### config.mk
export PLATFORM = ihp-sg13g2
export DESIGN_NAME = dyn_add_ctrl
export DESIGN_NICKNAME = d
export VERILOG_FILES = /design/src/rtl/dyn_add_ctrl.sv
export SDC_FILE = /design/constraint.sdc
export NUM_CORES = 1
export LEC_CHECK = 0
export ABC_AREA = 1
export BUFFER_PORTS_ARGS = -buffer_cell sg13g2_buf_1
export CAP_MARGIN = 10
export CORE_UTILIZATION = 35
export DETAILED_ROUTE_END_ITERATION = 8
export PLACE_DENSITY = 0.62
export SLEW_MARGIN = 20
export SYNTH_ARGS = -nofsm -noshare
export SYNTH_HDL_FRONTEND = slang
export SYNTH_SLANG_ARGS = --single-unit
### constraint.sdc
create_clock -name clk -period 3.2 [get_ports clk]
set_input_delay 0.64 -clock clk [delete_from_list [all_inputs] [get_ports clk]]
set_output_delay 0.64 -clock clk [all_outputs]
set_load 0.02 [all_outputs]
### src/rtl/dyn_add_ctrl.sv
// dyn_add_ctrl: shares one variable-latency adder and its stopwatch between
// NREQ requesters. A round-robin arbiter picks a requester in IDLE, the
// operands are latched and presented to the adder, the stopwatch is released
// for the RUN phase, and the result is returned on a valid/ready port.
// Optional feature macro: DYN_ADD_CTRL_TIMEOUT_EN (aborts RUN after TMAX
// cycles without add_done and reports rsp_timeout=1).
module dyn_add_ctrl #(
    parameter int WIDTH = 8,
    parameter int NREQ  = 2,
    parameter int CW    = 3,
    parameter int TMAX  = 6
) (
    input  logic                      clk,
    input  logic                      rst,
    input  logic [NREQ-1:0]           req,
    input  logic [NREQ*WIDTH-1:0]     a_in,
    input  logic [NREQ*WIDTH-1:0]     b_in,
    output logic [NREQ-1:0]           gnt,
    output logic [WIDTH-1:0]          add_a,
    output logic [WIDTH-1:0]          add_b,
    output logic                      first,
    input  logic                      add_done,
    input  logic [WIDTH:0]            add_sum,
    input  logic [CW-1:0]             sw_count,
    output logic                      rsp_valid,
    input  logic                      rsp_ready,
    output logic [$clog2(NREQ)-1:0]   rsp_id,
    output logic [WIDTH:0]            rsp_sum,
    output logic [CW-1:0]             rsp_lat,
    output logic [CW-1:0]             rsp_sw,
    output logic                      rsp_timeout
);

    localparam int IDW  = $clog2(NREQ);
    localparam int IDW1 = IDW + 1;
    localparam logic [CW-1:0] CMAX = {CW{1'b1}};

`ifdef DYN_ADD_CTRL_TIMEOUT_EN
    localparam logic TO_EN = 1'b1;
`else
    localparam logic TO_EN = 1'b0;
`endif

    typedef enum logic [1:0] {
        S_IDLE   = 2'd0,
        S_LAUNCH = 2'd1,
        S_RUN    = 2'd2,
        S_RESP   = 2'd3
    } state_t;

    state_t              r_state;
    state_t              w_state_next;

    logic [IDW-1:0]      r_ptr;
    logic [IDW-1:0]      r_id;
    logic [CW-1:0]       r_cnt;
    logic [WIDTH-1:0]    r_a;
    logic [WIDTH-1:0]    r_b;
    logic [WIDTH:0]      r_sum;
    logic [CW-1:0]       r_lat;
    logic [CW-1:0]       r_sw;
    logic                r_timeout;

    logic                w_found;
    logic [IDW-1:0]      w_win;
    logic [IDW-1:0]      w_ptr_next;
    logic [CW-1:0]       w_cnt_inc;
    logic                w_timeout;

    logic [WIDTH-1:0]    w_a_arr [NREQ];
    logic [WIDTH-1:0]    w_b_arr [NREQ];

    // Unpack the flat operand buses and decode the one-hot grant pulse,
    // which is only visible during LAUNCH.
    generate
        for (genvar gi = 0; gi < NREQ; gi++) begin : g_req
            assign w_a_arr[gi] = a_in[gi*WIDTH +: WIDTH];
            assign w_b_arr[gi] = b_in[gi*WIDTH +: WIDTH];
            assign gnt[gi]     = (r_state == S_LAUNCH) && (r_id == IDW'(gi));
        end
    endgenerate

    // Round-robin search: first requester at or after the pointer, wrapping.
    always_comb begin
        logic [IDW1-1:0] cand_w;
        w_found = 1'b0;
        w_win   = '0;
        cand_w  = '0;
        for (int k = 0; k < NREQ; k++) begin
            cand_w = {1'b0, r_ptr} + IDW1'(k);
            if (cand_w >= IDW1'(NREQ)) begin
                cand_w = cand_w - IDW1'(NREQ);
            end
            if (!w_found && req[cand_w[IDW-1:0]]) begin
                w_found = 1'b1;
                w_win   = cand_w[IDW-1:0];
            end
        end
    end

    assign w_ptr_next = (w_win == IDW'(NREQ - 1)) ? '0 : w_win + 1'b1;

    // Saturating latency count and optional timeout detection.
    assign w_cnt_inc = (r_cnt == CMAX) ? CMAX : r_cnt + 1'b1;
    assign w_timeout = TO_EN && (w_cnt_inc == CW'(TMAX));

    // State register.
    always_ff @(posedge clk or posedge rst) begin
        if (rst) begin
            r_state <= S_IDLE;
        end else begin
            r_state <= w_state_next;
        end
    end

    // Next-state logic and state-decoded outputs.
    always_comb begin
        w_state_next = r_state;
        first        = 1'b1;
        rsp_valid    = 1'b0;
        case (r_state)
            S_IDLE: begin
                if (w_found) begin
                    w_state_next = S_LAUNCH;
                end
            end
            S_LAUNCH: begin
                w_state_next = S_RUN;
            end
            S_RUN: begin
                first = 1'b0;
                if (add_done || w_timeout) begin
                    w_state_next = S_RESP;
                end
            end
            S_RESP: begin
                rsp_valid = 1'b1;
                if (rsp_ready) begin
                    w_state_next = S_IDLE;
                end
            end
            default: begin
                w_state_next = S_IDLE;
            end
        endcase
    end

    // Datapath: operand latch on grant, latency counter, result capture.
    always_ff @(posedge clk or posedge rst) begin
        if (rst) begin
            r_ptr     <= '0;
            r_id      <= '0;
            r_cnt     <= '0;
            r_a       <= '0;
            r_b       <= '0;
            r_sum     <= '0;
            r_lat     <= '0;
            r_sw      <= '0;
            r_timeout <= 1'b0;
        end else begin
            case (r_state)
                S_IDLE: begin
                    if (w_found) begin
                        r_a   <= w_a_arr[w_win];
                        r_b   <= w_b_arr[w_win];
                        r_id  <= w_win;
                        r_ptr <= w_ptr_next;
                    end
                end
                S_LAUNCH: begin
                    r_cnt <= '0;
                end
                S_RUN: begin
                    r_cnt <= w_cnt_inc;
                    if (add_done) begin
                        // Completion takes priority over a coincident timeout.
                        r_sum     <= add_sum;
                        r_sw      <= sw_count;
                        r_lat     <= w_cnt_inc;
                        r_timeout <= 1'b0;
                    end else if (w_timeout) begin
                        r_sum     <= '0;
                        r_sw      <= sw_count;
                        r_lat     <= w_cnt_inc;
                        r_timeout <= 1'b1;
                    end
                end
                default: begin
                end
            endcase
        end
    end

    assign add_a       = r_a;
    assign add_b       = r_b;
    assign rsp_id      = r_id;
    assign rsp_sum     = r_sum;
    assign rsp_lat     = r_lat;
    assign rsp_sw      = r_sw;
    assign rsp_timeout = r_timeout;

endmodule

==> flow_summary.yaml, run 1 <==
logic_synthesis:
  yosysTopAreaCell: "dfrbpq_1"
  synth_top_area_share_pct: 56.6
  synth_area_sq_mm: 0.00329
  syn_avg_cell_area_sq_um: 18.9
  synth_ff_type: "dfrbpq_1"
  yosysSeqAreaShare_pct: 56.6
  yosys_warnings: 1
  yosysMostFrequentCell: "dfrbpq_1"
  synth.distinct_cells: 23
  synth_common_cells: "dfrbpq_1, nand3_1, nand2_1"
  synth_seq_cells: 38
  synth_area_leaders: "dfrbpq_1, nand3_1, mux2_1, nand4_1, nand2_1"
  synthesis.nets: 224
  synth_cells: 174
routing:
  vias: 1490
  ant_nets: 0
  routed_wl_microns: 7150
  drtPass1Iterations: 4
  drtIter0Drc: 97
  route.detailed.drc: 0
  drt-vias-per-instance: 5.34
  detail_route.wl_per_cell_microns: 25.6
critical_path:
  worst-path-buf-inv: 2
  cp_slowest_cell: "dfrbpq_1"
  worstSetupPathType: "flip-flop to output pin"
  crit_chain: "inv_1, nand2_1, nor2_1, buf_1"
  critPathLaunchType: "flip-flop"
  cp-end-kind: "output pin"
  worst_ep_arrival_time_ps: 850
  cp.required_ps: 2560
  crit_family: "simple AND/OR/NAND/NOR gates"
  crit_fanout: 4
  worst_path_largest_cell_delay_ps: 210
floorplan:
  die-width_microns: 132
  fp.coreArea_sq_mm: 0.00912
  start_util_pct: 36.1
  fp.dieArea_sq_mm: 0.0174
  chipHeight_microns: 132
  num_rows: 25
  tap_cells: 0
  pin_count: 87
global_route:
  grtUsageTotal_pct: 5.98
  grt_antenna_before_repair: 0
  use_metal4_pct: 0
  gr-max-usage-layer: "Metal2"
  grt_use_metal2_pct: 15.1
  grt_pass1_wl_microns: 11300
  grt_max_degree: 9
  grt-ovfl-total: 0
  grt_pass1_vias: 1702
  grt_use_metal3_pct: 9.51
clock_tree:
  cts_buffers: 9
  clock_latency_ps: 220
  cts_root_buf: "buf_4"
  cts_hold_buffers: 0
  path_clk_slew_ps: 40
  clockBufferDepth: 2
  post_cts.repair.setup_buffers: 0
  cts.repair.resized: 0
  cts_tree: "built"
  clock-sinks: 38
  htreeDepth: 3
sta:
  slew_violations: 0
  min_period_ps: 1490
  tightest_slew_ps: 243
  skew_ps: 4.68
  setup_violations: 0
  hold_violations: 0
  finalCritPeriodShare_pct: 46.7
  slew_headroom_pct: 90.3
  hold_slack_ps: 294
  finalSetupTns_ps: 0
  rsz0062_at_grt: "no"
  drv_fanout: 0
  fmaxAchievable_mhz: 669
  layout_setup_ws_ps: 1710
power:
  p_clk_share_pct: 11.1
  pwr-share-seq_pct: 55.5
  power.internal_mw: 1.31
  power_density_mw_per_mm2: 467
  vdd_drop_max_v: 0.00618
  power_mw: 1.88
  swShare_pct: 30.4
  p_leak_nw: 333
  power_frac_comb_pct: 33.4
  p_sw_mw: 0.571
cells_and_area:
  fin_area_sq_mm: 0.00402
  fin_nets: 329
  drive_above_1_share_pct: 9.32
  area_growth_pct: 22.3
  final_util_pct: 44.1
  fin_cells: 279
  n_antenna_cell: 0
outcome:
  status: "completed"
placement:
  placed_cell_area_sq_mm: 0.00388
  dpl.cell_count: 268
  port_buffers: 85
  hpwl_microns: 5850
  place.gp.congestion: 0.508
  dp_slack_ps: 1530
worst_hold_path:
  hold_class: "flip-flop to flip-flop"
flow_run:
  cap_violations: 0
layout make-up:
type | count | area [sq um]
Clock buffer | 9 | 131
Clock inverter | 2 | 10.9
Fill cell | 576 | 5100
Inverter | 10 | 68.9
Multi-Input combinational cell | 115 | 1190
Sequential cell | 38 | 1860
Tie cell | 1 | 7.26
Timing Repair Buffer | 104 | 755
power by group through the flow:
stage	logic [mW]	registers [mW]	clock network (mW)
after floorplan	0.348	1.15	0
after global placement	0.634	1.05	0
after detailed placement	0.643	1.05	0
after CTS	0.644	1.04	0.217
after global routing	0.701	1.06	0.238
final	0.628	1.04	0.208
per-layer routing:
metal / share of wire (%) / wire length [microns] / up-vias
Metal1: - / - / 843
Metal2: 54 / 3860 / 643
Metal3: 46 / 3280 / 4
Metal4: 0.22 / 16 / 0
Metal5: 0 / 0 / -
cells in the final DEF, fill, tap and decap left out:
master	n
inv_1	10
nor2_1	1
a21o_1	1
nand4_1	16
and2_1	1
mux2_1	13
tielo	1
buf_1	104
inv_2	1
nand2_1	21
dfrbpq_1	38
nand3_1	33
a21oi_1	3
nand2b_1	1
xnor2_1	1
nor2b_1	3
inv_8	1
nor2_2	3
o21ai_1	6
buf_4	9
nand2_2	12
tightest hold or removal path, delay by kind of cell, from the launching register on:
kind | cells | cell delay, ps
flip-flops | 1 | 180
AO/OA/AOI/OAI | 1 | 40
AND/OR/NAND/NOR | 1 | 40
worst paths after layout:
kind                       cells past startpoint       start  slack (ps)    endpoint
max in group asynchronous                      5         rst        1800    add_a[6]
min reg2reg                                    2  rsp_lat[0]         290  rsp_lat[0]
min                                            2  rsp_lat[0]         290  rsp_lat[0]
max reg2reg                                    5  r_state[0]        2080  rsp_sum[2]
max                                            4  r_state[1]        1710      gnt[0]
min in group asynchronous                      2         rst         750    add_b[3]
kinds of logic after synthesis:
| family | Yosys count | synth area share [%] |
|---|---|---|
| AOI/OAI and AO/OA | 10 | 2.87 |
| xor gates and xnor gates | 1 | 0.442 |
| muxes | 13 | 7.17 |
| other | 1 | 0.221 |
| buffers and inverters | 20 | 7.06 |
| and+or+nand+nor | 91 | 25.6 |
| DFF | 38 | 56.6 |
state kept, by name (all words and copies together) (netlist names):
name and count:
r_state 2, r_cnt 3, rsp_sw 3, rsp_sum 9, add_b 8, rsp_lat 3
r_ptr 1, add_a 8, rsp_id 1
Power figures use the tool's default switching activity.
==> run 2: changes to the inputs <==
--- a/config.mk
+++ b/config.mk
@@ -10,7 +10,7 @@
 export CAP_MARGIN = 10
 export CORE_UTILIZATION = 35
 export DETAILED_ROUTE_END_ITERATION = 8
-export PLACE_DENSITY = 0.62
+export PLACE_DENSITY = 0.64
 export SLEW_MARGIN = 20
 export SYNTH_ARGS = -nofsm -noshare
 export SYNTH_HDL_FRONTEND = slang
==> constraint.sdc (replaced) <==
create_clock -name clk -period 1.3 [get_ports clk]
set_input_delay 0.26 -clock clk [delete_from_list [all_inputs] [get_ports clk]]
set_output_delay 0.26 -clock clk [all_outputs]
set_load 0.02 [all_outputs]
==> run 2 against run 1 <==
Net effect:
- wire length shrank 0.18%
- combinational power grew 150%
- register-to-register slack lost 1900 ps
- count of clock-buffer cells in the layout is the same
- clock power grew 150%
- via count grew 2.6%
- global-route usage shrank 0.082 points
- final area grew 0.90%
- die area is the same
- critical path depth is the same
- sequential power grew 150%
- critical endpoint is now gnt[1]
- largest power group unchanged
- highest routed layer unchanged
==> flow_summary.yaml, run 2 (synthesized netlist as in run 1, its figures left out) <==
sta:
  min_period_ps: 1110
  finalSetupTns_ps: 0
  layout_setup_ws_ps: 189
  setup_violations: 0
  drv_fanout: 0
  skew_ps: 2.53
  hold_violations: 0
  tightest_slew_ps: 225
  finalCritPeriodShare_pct: 85.5
  rsz0062_at_grt: "no"
  slew_headroom_pct: 91.0
  slew_violations: 0
  hold_slack_ps: 219
  fmaxAchievable_mhz: 900
clock_tree:
  clock-sinks: 38
  clockBufferDepth: 2
  cts_root_buf: "buf_4"
  clock_latency_ps: 220
  cts_hold_buffers: 0
  path_clk_slew_ps: 40
  cts_buffers: 9
  htreeDepth: 3
  cts_tree: "built"
  cts.repair.resized: 0
  post_cts.repair.setup_buffers: 0
floorplan:
  tap_cells: 0
  num_rows: 25
  chipHeight_microns: 132
  start_util_pct: 36.1
  pin_count: 87
  fp.coreArea_sq_mm: 0.00912
  die-width_microns: 132
  fp.dieArea_sq_mm: 0.0174
cells_and_area:
  final_cell_mix: "buf_1, dfrbpq_1, nand3_1"
  multiInputGateArea_sq_mm: 0.00119
  fin_area_sq_mm: 0.00406
  largest_reg_flops: 9
  fin_nets: 330
  ff_latch_area_sq_mm: 0.00186
  n_antenna_cell: 0
  area_growth_pct: 23.4
  layout_commonest_cell: "buf_1"
  drive_above_1_share_pct: 11.1
  fill_cells: 566
routing:
  drtIter0Drc: 117
  route.detailed.drc: 0
  drt-vias-per-instance: 5.46
  drtPass1Iterations: 4
  routed_wl_microns: 7140
  vias: 1528
  detail_route.wl_per_cell_microns: 25.5
  ant_nets: 0
power:
  p_leak_nw: 334
  power_mw: 4.63
  power_density_mw_per_mm2: 1140
  vdd_drop_max_v: 0.0107
global_route:
  grt_pass1_wl_microns: 11200
  grtUsageTotal_pct: 5.89
  grt_use_metal2_pct: 14.3
  grt-ovfl-total: 0
  gr-max-usage-layer: "Metal2"
  grt_use_metal3_pct: 9.80
  grt_antenna_before_repair: 0
  use_metal4_pct: 0
  grt_max_degree: 9
  grt_pass1_vias: 1729
worst_hold_path:
  hold_class: "input port to flip-flop"
flow_run:
  cap_violations: 0
placement:
  dp_slack_ps: 171
  placed_cell_area_sq_mm: 0.00392
  port_buffers: 85
  place.gp.congestion: 0.507
  hpwl_microns: 5810
critical_path:
  crit_fanout: 4
  worst_ep_arrival_time_ps: 850
  cp.required_ps: 1040
  critPathLaunchType: "flip-flop"
  worstSetupPathType: "flip-flop to output pin"
  cp-end-kind: "output pin"
outcome:
  status: "completed"
==> run 2: changes by cell type in the layout (fill, tap and decap cells not counted) <==
cell,before,now
buf_1,104,100
buf_2,0,3
buf_4,9,10
buf_8,0,1
==> run 2: final timing paths <==
check	startpoint	endpoint	slack, ps	depth (start not counted)
setup / recovery	r_state[1]	gnt[1]	190	4
hold / removal	b_in[4]	add_b[4]	220	3
setup reg to reg	r_state[0]	rsp_sum[2]	220	5
hold reg to reg	rsp_lat[0]	rsp_lat[0]	290	2
max in group asynchronous	rst	rsp_lat[1]	660	3
min in group asynchronous	rst	rsp_sum[1]	360	2
==> run 2: per-layer routing <==
metal | wire, microns | vias up
Metal1 | - | 845
Metal2 | 3730 | 668
Metal3 | 3350 | 15
Metal4 | 55 | 0
Metal5 | 0 | -
==> run 2: power breakdown <==
| group | switching (mW) | internal (mW) |
|---|---|---|
| clock | 0.254 | 0.258 |
| combinational | 0.947 | 0.611 |
| sequential | 0.201 | 2.36 |
==> run 2: worst max-delay path: stages (launching register included) <==
cell and delay (ps):
dfrbpq_1 220, inv_1 70, nand2_1 130, nor2b_1 70, buf_1 140
==> run 2: through the flow <==
step           utilization, %  std cells
2_1_floorplan               -        174
3_3_place_gp             42.9        269
3_5_place_dp             42.9        269
4_1_cts                  44.5        280
5_1_grt                  44.5        280
6_report                 44.5        280
==> run 2: final cells by class <==
class / count / area share (%)
clock buffer: 9 / 3.22
clock inverter: 2 / 0.268
inverter: 10 / 1.70
multi-input combinational: 115 / 29.2
sequential: 38 / 45.9
tie: 1 / 0.179
timing repair buffer: 105 / 19.5
==> run 3: changes to the inputs <==
--- a/config.mk
+++ b/config.mk
@@ -9,7 +9,9 @@
 export BUFFER_PORTS_ARGS = -buffer_cell sg13g2_buf_1
 export CAP_MARGIN = 10
 export CORE_UTILIZATION = 35
+export CTS_CLUSTER_SIZE = 4
 export DETAILED_ROUTE_END_ITERATION = 8
+export MAX_ROUTING_LAYER = Metal4
 export PLACE_DENSITY = 0.64
 export SLEW_MARGIN = 20
 export SYNTH_ARGS = -nofsm -noshare
==> constraint.sdc (replaced) <==
create_clock -name clk -period 1.3 [get_ports clk]
set_input_delay 0.065 -clock clk [delete_from_list [all_inputs] [get_ports clk]]
set_output_delay 0.065 -clock clk [all_outputs]
set_load 0.02 [all_outputs]
==> run 3 against run 2 <==
Net effect:
- clock skew grew 0.69 ps
- final cell count up 0.36%
- sequential power about the same
- wire length is 0.18% higher
- first-iteration DRC count shrank 41%
- total power fell by 0.13%
- hold slack lost 190 ps
- clock power about the same
- critical path type is now flip-flop to flip-flop
==> flow_summary.yaml, run 3 (synthesized netlist as in run 1, its figures left out) <==
critical_path:
  r2r_slack_ps: 250
  critPathLaunchType: "flip-flop"
  cp_slowest_cell: "dfrbpq_1"
  cp.required_ps: 1400
  reg2reg_from: "r_state[1]"
  worst_ep_arrival_time_ps: 1150
  worstSetupPathType: "flip-flop to flip-flop"
  r2r_cells: 7
  crit_chain: "inv_1, nand2_2, nor2_2, buf_2, buf_2, nand3_1, nand3_1"
  crit_fanout: 8
  worst_path_largest_cell_delay_ps: 210
  crit_start: "r_state[1]"
  rr_endpoint: "add_b[2]"
  cp-end-kind: "flip-flop"
sta:
  hold_violations: 0
  skew_ps: 3.21
  tightest_slew_ps: 220
  min_period_ps: 1050
  slew_headroom_pct: 91.2
  finalCritPeriodShare_pct: 80.9
  setup_violations: 0
  rsz0062_at_grt: "no"
  slew_violations: 0
  fmaxAchievable_mhz: 950
  finalSetupTns_ps: 0
  drv_fanout: 0
power:
  power_density_mw_per_mm2: 1140
  p_sw_mw: 1.40
  p_clk_share_pct: 11.1
  swShare_pct: 30.2
  pwr-share-seq_pct: 55.3
  p_leak_nw: 329
  power_frac_comb_pct: 33.7
  power.internal_mw: 3.23
  vdd_drop_max_v: 0.00803
cells_and_area:
  final_cell_mix: "buf_1, dfrbpq_1, nand3_1"
  area_growth_pct: 23.0
  fin_cells: 281
  fill_cells: 591
  largest_reg_flops: 9
  layout_commonest_cell: "buf_1"
  drive_above_1_share_pct: 11.0
  n_antenna_cell: 0
  fin_nets: 331
placement:
  place.gp.congestion: 0.616
  port_buffers: 85
  hpwl_microns: 5780
  dpl.cell_count: 270
routing:
  ant_nets: 0
  route.detailed.drc: 0
  routed_wl_microns: 7150
  detail_route.wl_per_cell_microns: 25.5
  drtPass1Iterations: 4
  drtIter0Drc: 69
  drt-vias-per-instance: 5.42
  vias: 1522
clock_tree:
  cts_root_buf: "buf_4"
  cts_tree: "built"
  clockBufferDepth: 2
  path_clk_slew_ps: 40
  htreeDepth: 3
  cts.repair.resized: 0
  post_cts.repair.setup_buffers: 0
  cts_hold_buffers: 0
  cts_buffers: 9
  clock_latency_ps: 220
  clock-sinks: 38
worst_hold_path:
  hold_class: "input port to flip-flop"
  whs_path_depth: 3
  min_to: "add_a[7]"
  hold_path_startpoint: "a_in[7]"
floorplan:
  chipHeight_microns: 132
  fp.coreArea_sq_mm: 0.00912
  fp.dieArea_sq_mm: 0.0174
  tap_cells: 0
  pin_count: 87
  num_rows: 25
  die-width_microns: 132
  start_util_pct: 36.1
global_route:
  grt_antenna_before_repair: 0
  grt_max_degree: 9
  grt_pass1_vias: 1669
  grt_pass1_wl_microns: 11300
  grtUsageTotal_pct: 8.29
  grt-ovfl-total: 0
outcome:
  status: "completed"
flow_run:
  cap_violations: 0
==> run 3: how the worst max path moves through the flow <==
stage | end | slack (ps) | cells after the start
floorplan | add_a[0] | 370 | 1
global placement | add_b[4] | 300 | 7
detailed placement | add_b[7] | 250 | 7
CTS | add_b[2] | 240 | 7
global route | add_b[2] | 140 | 7
finish | add_b[2] | 250 | 7
==> run 3: area by class of cell <==
cell class | instances | area, sq um | area share [%]
flip-flops and latches | 38 | 1860 | 46.0
multi-input cells | 115 | 1190 | 29.3
repair buffers | 106 | 778 | 19.2
clock buffers | 9 | 131 | 3.23
inverters | 10 | 68.9 | 1.70
clock inverters | 2 | 10.9 | 0.269
tie cells | 1 | 7.26 | 0.179
==> run 3: per-layer routing <==
layer | vias to the layer above | wire, microns | GRT usage, %
Metal2 | 666 | 3860 | 14.6
Metal1 | 846 | - | -
Metal5 | - | 0 | -
Metal3 | 10 | 3240 | 9.76
Metal4 | 0 | 51 | 0
==> run 3: per-stage QoR <==
stage / total power [mW] / instance area (sq um) / hold WS [ps] / worst slack [ps] / util [%]
6_report: 4.63 / 4040 / 29.9 / 248 / 44.4
5_1_grt: 4.94 / 4040 / 3.76 / 139 / 44.4
4_1_cts: 4.70 / 4040 / 12.8 / 244 / 44.4
3_5_place_dp: 4.16 / 3900 / 258 / 253 / 42.8
3_3_place_gp: 4.14 / 3900 / 254 / 295 / 42.8
2_1_floorplan: 3.68 / 3290 / 188 / 366 / -
==> run 3: power by group through the flow <==
stage                     clock, mW  combinational (mW)  sequential [mW]
final                         0.512                1.56             2.56
after global routing          0.580                1.75             2.61
after CTS                     0.538                1.60             2.57
after detailed placement          0                1.58             2.58
after global placement            0                1.58             2.57
after floorplan                   0               0.857             2.83
==> run 3: worst max-delay path: cells and delay by family (launching register included) <==
kind | cells | cell delay [ps]
buffers and inverters | 3 | 370
DFF | 1 | 210
and+or+nand+nor | 4 | 350
